--- src/rtl/tx_frame_pkg.sv ---
`default_nettype none
// ============================================================================
//  Module      : tx_frame_pkg
//  Description : Shared types and constants for the TX framing controller.
//  Revision    : 1.0 - initial release
// ============================================================================
package tx_frame_pkg;

    // Framing controller states
    typedef enum logic [3:0] {
        IDLE   = 4'd0,
        R_SYNC = 4'd1,
        R_LEN  = 4'd2,
        R_WAIT = 4'd3,
        R_BYTE = 4'd4,
        R_CSUM = 4'd5,
        A_SYNC = 4'd6,
        A_CODE = 4'd7,
        A_INV  = 4'd8
    } tx_state_t;

    // Default sync bytes
    localparam logic [7:0] DEF_RES_SYNC = 8'hA5;
    localparam logic [7:0] DEF_ACK_SYNC = 8'h5A;

    // Sync + length/code bytes ahead of any frame body
    localparam int FRAME_HDR_BYTES = 2;

endpackage : tx_frame_pkg
`default_nettype wire

--- src/rtl/tx_frame_ctrl.sv ---
`default_nettype none
// ============================================================================
//  Module      : tx_frame_ctrl
//  Description : Arbitrates result and ack frames onto one byte stream,
//                serializes result words LSB byte first, appends an XOR
//                checksum and writes bytes into the output FIFO when not full.
//  Revision    : 1.0 - initial release
// ============================================================================
module tx_frame_ctrl
    import tx_frame_pkg::*;
#(
    parameter int         WORD_W   = 32,
    parameter logic [7:0] RES_SYNC = DEF_RES_SYNC,
    parameter logic [7:0] ACK_SYNC = DEF_ACK_SYNC
) (
    input  logic              clk,
    input  logic              rst,
    input  logic              res_req,
    input  logic [7:0]        res_len,
    output logic              res_grant,
    input  logic              word_valid,
    input  logic [WORD_W-1:0] word_data,
    output logic              word_ready,
    input  logic              ack_req,
    input  logic [7:0]        ack_code,
    output logic              ack_grant,
    output logic              busy,
    output logic              fifo_set,
    output logic [7:0]        fifo_data,
    input  logic              fifo_full
);

    localparam int WORD_BYTES = WORD_W / 8;
    localparam int BIDX_W     = (WORD_BYTES > 1) ? $clog2(WORD_BYTES) : 1;
    localparam logic [BIDX_W-1:0] LAST_IDX = BIDX_W'(WORD_BYTES - 1);

    tx_state_t         state;
    tx_state_t         state_nxt;
    logic              last_ack;
    logic [7:0]        len_r;
    logic [7:0]        code_r;
    logic [7:0]        csum;
    logic [7:0]        words_left;
    logic [BIDX_W-1:0] byte_idx;
    logic [WORD_W-1:0] shift;
    logic [WORD_W-1:0] shift_nxt;
    logic              emit;
    logic              wr;

    // fifo_data always holds the byte of the current emit state, so the
    // strobe can be decoded combinationally while the data stays registered.
    assign emit       = (state == R_SYNC) || (state == R_LEN) || (state == R_BYTE) ||
                        (state == R_CSUM) || (state == A_SYNC) || (state == A_CODE) ||
                        (state == A_INV);
    assign fifo_set   = emit && !fifo_full;
    assign wr         = fifo_set;
    assign word_ready = (state == R_WAIT);
    assign shift_nxt  = shift >> 8;

    // Next-state decode: arbitration in IDLE, emit states advance only on a write
    always_comb begin
        state_nxt = state;
        case (state)
            IDLE: begin
                if (ack_req && (!res_req || !last_ack)) state_nxt = A_SYNC;
                else if (res_req)                       state_nxt = R_SYNC;
            end
            R_SYNC: if (wr) state_nxt = R_LEN;
            R_LEN:  if (wr) state_nxt = (len_r == 8'd0) ? R_CSUM : R_WAIT;
            R_WAIT: if (word_valid) state_nxt = R_BYTE;
            R_BYTE: begin
                if (wr && (byte_idx == LAST_IDX))
                    state_nxt = (words_left != 8'd0) ? R_WAIT : R_CSUM;
            end
            R_CSUM: if (wr) state_nxt = IDLE;
            A_SYNC: if (wr) state_nxt = A_CODE;
            A_CODE: if (wr) state_nxt = A_INV;
            A_INV:  if (wr) state_nxt = IDLE;
            default: state_nxt = IDLE;
        endcase
    end

    // State, grants, byte pipeline, checksum and word/byte counters
    always_ff @(posedge clk or negedge rst) begin
        if (!rst) begin
            state      <= IDLE;
            last_ack   <= 1'b0;
            busy       <= 1'b0;
            res_grant  <= 1'b0;
            ack_grant  <= 1'b0;
            fifo_data  <= 8'd0;
            len_r      <= 8'd0;
            code_r     <= 8'd0;
            csum       <= 8'd0;
            words_left <= 8'd0;
            byte_idx   <= '0;
            shift      <= '0;
        end else begin
            state     <= state_nxt;
            busy      <= (state_nxt != IDLE);
            res_grant <= 1'b0;
            ack_grant <= 1'b0;
            case (state)
                IDLE: begin
                    if (state_nxt == A_SYNC) begin
                        ack_grant <= 1'b1;
                        code_r    <= ack_code;
                        csum      <= 8'd0;
                        fifo_data <= ACK_SYNC;
                    end else if (state_nxt == R_SYNC) begin
                        res_grant <= 1'b1;
                        len_r     <= res_len;
                        csum      <= 8'd0;
                        fifo_data <= RES_SYNC;
                    end
                end
                R_SYNC: if (wr) fifo_data <= len_r;
                R_LEN: begin
                    if (wr) begin
                        csum       <= csum ^ len_r;
                        words_left <= len_r;
                        // Empty frame: checksum is just the length byte
                        if (len_r == 8'd0) fifo_data <= csum ^ len_r;
                    end
                end
                R_WAIT: begin
                    if (word_valid) begin
                        shift      <= word_data;
                        fifo_data  <= word_data[7:0];
                        words_left <= words_left - 8'd1;
                        byte_idx   <= '0;
                    end
                end
                R_BYTE: begin
                    if (wr) begin
                        csum     <= csum ^ fifo_data;
                        shift    <= shift_nxt;
                        byte_idx <= byte_idx + 1'b1;
                        // After the last byte of the last word, stage the checksum
                        fifo_data <= (byte_idx == LAST_IDX) ? (csum ^ fifo_data)
                                                            : shift_nxt[7:0];
                    end
                end
                R_CSUM: if (wr) last_ack <= 1'b0;
                A_SYNC: if (wr) fifo_data <= code_r;
                A_CODE: if (wr) fifo_data <= ~code_r;
                A_INV:  if (wr) last_ack <= 1'b1;
                default: ;
            endcase
        end
    end

endmodule : tx_frame_ctrl
`default_nettype wire

--- config.mk ---
export PLATFORM = asap7
export DESIGN_NAME = tx_frame_ctrl
export DESIGN_NICKNAME = d
export VERILOG_FILES = /design/src/rtl/tx_frame_pkg.sv /design/src/rtl/tx_frame_ctrl.sv
export SDC_FILE = /design/constraint.sdc
export NUM_CORES = 1
export LEC_CHECK = 0
export BUFFER_PORTS_ARGS = -buffer_cell BUFx2_ASAP7_75t_R
export CORE_MARGIN = 2
export CORE_UTILIZATION = 40
export CORNER = BC
export CTS_CLUSTER_DIAMETER = 25
export DETAILED_ROUTE_END_ITERATION = 12
export PLACE_DENSITY_LB_ADDON = 0.1
export RECOVER_POWER = 100
export SYNTH_ARGS = -nofsm -noshare
export SYNTH_HDL_FRONTEND = slang
export SYNTH_SLANG_ARGS = --single-unit
--- constraint.sdc ---
# times in ps, capacitances in fF
create_clock -name clk -period 310 [get_ports clk]
set_input_delay 31 -clock clk [delete_from_list [all_inputs] [get_ports clk]]
set_output_delay 31 -clock clk [all_outputs]
set_load 0.5 [all_outputs]
==> out/metrics.yaml, run 1 <==
clock_tree:
  clkSinkCount: 74
  post_cts.resized_instances: 0
  cts-root-to-sink-buffers: 2
  insertion_delay_ps: 49
  cts_buffers: 9
  root_buffer: "BUFx4"
  cts_htree_levels: 3
  hold_buffers: 13
  cts.repair_timing.setup_buffer_count: 0
  clk_pin_slew_ps: 19
  cts_tree: "built"
detailed_routing:
  route.vias.total: 5413
  postRouteWirelength_um: 1690
  drt_pre_antenna_iters: 4
  remaining_antenna_violation_count_after_routing: 0
  route.detailed.vias_per_inst: 7.28
  route.detailed.wl_per_inst_um: 2.28
  drt_iter0_drc: 167
  drc: 0
pwr:
  vdd_ir_drop_max_uv: 5820
  p_leak_nw: 41.0
  power-per-cell-area_nw_per_um2: 30900
floorplan:
  die_w_um: 17.1
  floorplan.die_area_um2: 292
  floorplan.die.height_um: 17.1
  num_rows: 47
  coreArea_um2: 165
  boundaryPins: 67
  initial_core_util_pct: 41.4
global_routing:
  grt_pass1_vias: 4838
  groute.usage.overall_pct: 7.09
  wire_length_of_the_first_global_routing_pass_um: 2600
  overflow: 0
  largest_net_degree_at_the_start_of_global_routing: 45
timing:
  final_min_period_over_clock_period_pct: 93.2
  worst_pin_slew_ps: 150
  finalHoldViolations: 0
  rsz0062_at_grt: "false"
  final_period_minus_worst_setup_slack_ps: 289
  setup_violations: 0
  timing.fmax_mhz: 3460
  count_of_pins_over_their_slew_limit: 0
  finalSetupTns_ps: 0
  fin_skew_ps: 3.14
  maxSlewHeadroom_pct: 53.1
place:
  postPlaceCellArea_um2: 78.0
  place_hpwl_um: 1270
  io_buffers: 66
  gp_congestion: 0.591
cells_and_area:
  num_antenna_cells: 0
  net_count_of_the_finished_layout: 699
  fillers: 937
  drive_gt1_share_pct: 32.3
  postLayoutCellArea_um2: 81.2
  syn2layout_area_growth_pct: 18.8
critical_path:
  timing.setup.critical_path_class: "flop to flop"
  critical_path.reg2reg.endpoint: "fifo_data[4]$_DFFE_PN0P_"
  worst_setup_path_start_kind: "flop"
  critical_path.top_delay_family: "simple AND/OR/NAND/NOR gates"
  worstPathRequired_ps: 344
  r2r_setup_slack_ps: 21
  timing.critical_path.fanout_max: 20
  max_stage_delay_ps: 71
  path_cells: "INVx4 -> NAND2x2 -> OR2x2 -> INVx4 -> AOI21x1 -> AND3x1 -> INVx1 -> AOI21x1"
  critPathCaptureType: "flop"
  r2r.worst_path.cells: 8
  critPathBufInv: 3
  critical-path-slowest-cell: "DFFASRHQNx1"
  critPathArrivalTime_ps: 323
  rr_startpoint: "state[1]$_DFF_PN0_"
worst_hold_path:
  hold_depth: 3
  hold_end: "shift[25]$_DFFE_PN0P_"
  min-delay-start: "word_data[25]"
  hold_path_class: "primary input to flop"
synth:
  synth-seq-area-share_pct: 41.0
  ys_seq_elements: 74
  yosysWarnings: 1
  netlist_area_um2: 68.4
  netlist-cell-type-count: 33
  synthesis.area_per_instance_um2: 0.139
  netlist_instances: 493
outcome:
  status: "complete, no violations"
flow_run:
  cap_violations: 0
==> cells in the mapped netlist, drive strengths merged <==
cell type / count / area (um2)
OA222: 4 / 0.700
TIEHI: 1 / 0.0437
OAI22: 2 / 0.292
AO32: 6 / 0.700
NOR2: 22 / 1.92
AOI22: 6 / 0.875
XNOR2: 7 / 1.12
OA211: 29 / 3.38
INV: 53 / 2.45
OA22: 2 / 0.292
OR4: 3 / 0.321
OA21: 12 / 1.22
OAI21: 11 / 1.28
AND5: 6 / 0.700
AO21: 64 / 5.60
BUF: 36 / 3.02
AND4: 10 / 1.02
OR2: 4 / 0.350
OR3: 17 / 1.49
XOR2: 13 / 2.08
AND2: 13 / 1.14
AO221: 10 / 1.46
NAND2: 30 / 2.74
AOI21: 32 / 3.73
AO22: 3 / 0.394
DFFASRHQN: 74 / 28.1
AND3: 23 / 2.01
==> kinds of logic after synthesis <==
logic type / Yosys count / synth area share, %
xor gates and xnor gates: 20 / 4.69
DFF: 74 / 41.0
and+or+nand+nor: 128 / 17.1
other: 1 / 0.0640
buffers and inverters: 89 / 7.99
AOI/OAI and AO/OA: 181 / 29.1
==> how the worst max path moves through the flow <==
stage | cells past startpoint | end | slack (ps) | startpoint
finish | 8 | fifo_data[4]$_DFFE_PN0P_ | 21 | state[1]$_DFF_PN0_
global route | 8 | fifo_data[4]$_DFFE_PN0P_ | 19 | state[1]$_DFF_PN0_
CTS | 8 | fifo_data[4]$_DFFE_PN0P_ | 32 | state[1]$_DFF_PN0_
detailed placement | 8 | fifo_data[6]$_DFFE_PN0P_ | 35 | state[1]$_DFF_PN0_
global placement | 8 | fifo_data[3]$_DFFE_PN0P_ | 36 | state[1]$_DFF_PN0_
floorplan | 10 | shift[24]$_DFFE_PN0P_ | 83 | state[1]$_DFF_PN0_
==> where the power goes <==
part | internal (W) | total [W] | switching (W)
registers | 0.000605 | 0.000805 | 0.000200
logic | 0.000716 | 0.00141 | 0.000692
clock network | 0.000167 | 0.000300 | 0.000134
==> metrics by stage <==
stage	power [W]	worst slack, ps	hold WS (ps)	utilization [%]	instances
after detailed placement	0.00222	35.1	38.8	47.3	710
after global routing	0.00260	18.7	0.263	49.2	744
after floorplan	0.00202	82.9	14.1	-	566
after global placement	0.00221	35.7	38.5	47.3	710
after CTS	0.00252	32.5	0.114	49.1	739
final	0.00251	21.0	3.13	49.2	744
==> worst register-to-register path: stages (launching register included) <==
cell and delay [ps]:
DFFASRHQNx1 71, INVx4 21, NAND2x2 23, OR2x2 25
INVx4 14, AOI21x1 19, AND3x1 43, INVx1 44
AOI21x1 16
==> flip-flops by register name, indices dropped and copies added (netlist names) <==
register and count:
ack_grant 1, busy 1, byte_idx 2, code_r 8
csum 8, fifo_data 8, last_ack 1, len_r 8
res_grant 1, shift 24, state 4, words_left 8
==> placed cells by master, fill, tap and decap left out, types with 11 or more instances in the layout <==
cell type,netlist,final
TIEHIx1,1,74
AND2x2,13,13
INVx1,50,50
OR3x1,17,17
NAND2x1,28,28
OAI21x1,11,11
DFFASRHQNx1,74,74
AO21x1,64,64
NOR2x1,22,22
OA21x2,12,12
OA211x2,29,29
AND3x1,23,23
BUFx2,27,93
AOI21x1,32,32
XOR2x2,13,13
==> final cells by class <==
| class | count | area (um2) | share of cell area, % |
|---|---|---|---|
| timing repair buffer | 104 | 7.80 | 9.60 |
| clock buffer | 14 | 1.97 | 2.42 |
| clock inverter | 2 | 0.160 | 0.197 |
| sequential | 74 | 28.1 | 34.5 |
| multi-input combinational | 329 | 34.8 | 42.9 |
| tie | 74 | 3.24 | 3.98 |
| inverter | 53 | 2.45 | 3.02 |
| tap | 94 | 2.74 | 3.37 |
==> layer usage <==
metal / vias up / wire length, um / track usage (%)
M6: 0 / 0 / 0
M3: 397 / 774 / 13.1
M1: 1973 / - / -
M7: - / 0 / 0
M2: 2976 / 639 / 16.4
M5: 0 / 91 / 2.92
M4: 67 / 189 / 2.38
(Power assumes the default switching activity.)
==> run 2, diff against run 1 <==
Settings changed: CORE_ASPECT_RATIO set to 1.25.
==> out/metrics.yaml, run 2 (synthesis gave the netlist of run 1 again) <==
detailed_routing:
  drc: 0
  route.vias.total: 5281
  dr_wl_m4_um: 139
  drt_pre_antenna_iters: 4
  route.detailed.vias_per_inst: 6.96
  postRouteWirelength_um: 1690
  remaining_antenna_violation_count_after_routing: 0
  route.detailed.wl_per_inst_um: 2.23
  m3_wire_len_um: 834
  drt_iter0_drc: 175
  routedLengthm2_um: 629
cells_and_area:
  fillers: 930
  final_util_pct: 49.0
  syn2layout_area_growth_pct: 19.1
  layout_common_cells: "BUFx2, DFFASRHQNx1, TIEHIx1"
  layout.cells.most_common: "BUFx2"
  layout.cells.non_filler: 759
  num_antenna_cells: 0
  largest_register: "shift"
  largest_reg_flops: 24
  drive_gt1_share_pct: 32.6
  net_count_of_the_finished_layout: 702
timing:
  maxSlewHeadroom_pct: 18.3
  rsz0062_at_grt: "false"
  finalSetupTns_ps: 0
  worst_pin_slew_ps: 261
  count_of_pins_over_their_slew_limit: 0
  final_period_minus_worst_setup_slack_ps: 275
  timing.fmax_mhz: 3640
  final_min_period_over_clock_period_pct: 88.6
  finalHoldViolations: 0
  holdWs_ps: 3.69
  setup_violations: 0
  fin_skew_ps: 4.13
pwr:
  switching_share_pct: 42.5
  power-per-cell-area_nw_per_um2: 30000
  p_leak_nw: 40.5
  vdd_ir_drop_max_uv: 5120
  share_seq_of_total_power_pct: 32.4
  power_switching_w: 0.00104
  power.internal_w: 0.00141
  power.share.combinational_pct: 57.9
  clkPwrFrac_pct: 9.6
floorplan:
  boundaryPins: 67
  floorplan.die.height_um: 18.6
  num_rows: 53
  coreArea_um2: 166
  die_w_um: 15.7
  floorplan.die_area_um2: 292
  initial_core_util_pct: 41.2
clock_tree:
  root_buffer: "BUFx4"
  clkSinkCount: 74
  clk_pin_slew_ps: 22
  insertion_delay_ps: 50
  cts.repair_timing.setup_buffer_count: 0
  cts-root-to-sink-buffers: 2
  cts_tree: "built"
  cts_buffers: 9
  post_cts.resized_instances: 0
  cts_htree_levels: 3
critical_path:
  timing.setup.critical_path_class: "flop to flop"
  critPathCaptureType: "flop"
  timing.critical_path.fanout_max: 25
  r2r.worst_path.cells: 7
  crit_path_end: "shift[8]$_DFFE_PN0P_"
  worstSetupStartpoint: "state[0]$_DFF_PN0_"
  worst_setup_path_start_kind: "flop"
  worstPathRequired_ps: 345
  r2r_setup_slack_ps: 35
  rr_startpoint: "state[0]$_DFF_PN0_"
  critical_path.reg2reg.endpoint: "shift[8]$_DFFE_PN0P_"
  critPathArrivalTime_ps: 309
place:
  place_hpwl_um: 1250
  dp_cells: 722
  gp_congestion: 0.623
  io_buffers: 66
flow_run:
  cap_violations: 0
worst_hold_path:
  hold_path_class: "primary input to flop"
global_routing:
  groute.usage.overall_pct: 7.03
  grt_pass1_vias: 4773
  largest_net_degree_at_the_start_of_global_routing: 75
  wire_length_of_the_first_global_routing_pass_um: 2600
  overflow: 0
outcome:
  status: "complete, no violations"
## run 2: through the flow
stage / setup WS [ps] / instance area (um2) / total power, W
finish: 35.2 / 81.4 / 0.00244
global route: 27.6 / 81.4 / 0.00253
CTS: 46.4 / 81.5 / 0.00245
detailed placement: 48.0 / 78.3 / 0.00221
global placement: 53.2 / 78.3 / 0.00221
floorplan: 82.9 / 71.6 / 0.00202
## run 2: worst max-delay path: stages (launching register included)
cell,delay [ps]
DFFASRHQNx1,64
BUFx2,37
AND2x2,27
AND4x1,25
AO21x1,19
BUFx2,30
OA211x2,41
AOI21x1,9
## run 2: final cells by class
cell class	count	area, um2	share of cell area (%)
Tap cell	106	3.09	3.80
Inverter	53	2.45	3.01
Clock inverter	7	0.831	1.02
Timing Repair Buffer	107	8.02	9.85
Multi-Input combinational cell	329	34.8	42.8
Sequential cell	74	28.1	34.4
Tie cell	74	3.24	3.97
Clock buffer	9	0.919	1.13
## run 2: metal layers
metal / GRT usage (%) / share of wire [%] / up-vias
M3: 13.9 / 49 / 301
M6: 0.0630 / 0.059 / 4
M2: 15.2 / 37 / 2922
M1: - / - / 1979
M4: 2.15 / 8.2 / 71
M7: 0.411 / 0.65 / -
M5: 2.78 / 4.5 / 4
## run 2: how the worst min path moves through the flow
stage	start	to	depth (start not counted)
3_5_place_dp	shift[22]$_DFFE_PN0P_	shift[22]$_DFFE_PN0P_	1
4_1_cts	rst	res_grant$_DFF_PN0_	2
2_1_floorplan	rst	ack_grant$_DFF_PN0_	0
6_report	res_len[6]	len_r[6]$_DFFE_PN0P_	3
5_1_grt	res_len[2]	len_r[2]$_DFFE_PN0P_	3
3_3_place_gp	shift[18]$_DFFE_PN0P_	shift[18]$_DFFE_PN0P_	1
## run 2: power groups by stage
stage          clock, W  combinational, W  sequential [W]
6_report       0.000236           0.00142        0.000793
5_1_grt        0.000249           0.00148        0.000806
4_1_cts        0.000238           0.00142        0.000792
3_5_place_dp          0           0.00141        0.000802
3_3_place_gp          0           0.00141        0.000800
2_1_floorplan         0           0.00125        0.000771
## run 2: what timing repair did
| action | 4_1_cts | 5_1_grt |
|---|---|---|
| hold buffers | 20 | 1 |
| endpoints found under the hold margin | 20 | 12 |
| setup endpoints to repair | 0 | 0 |
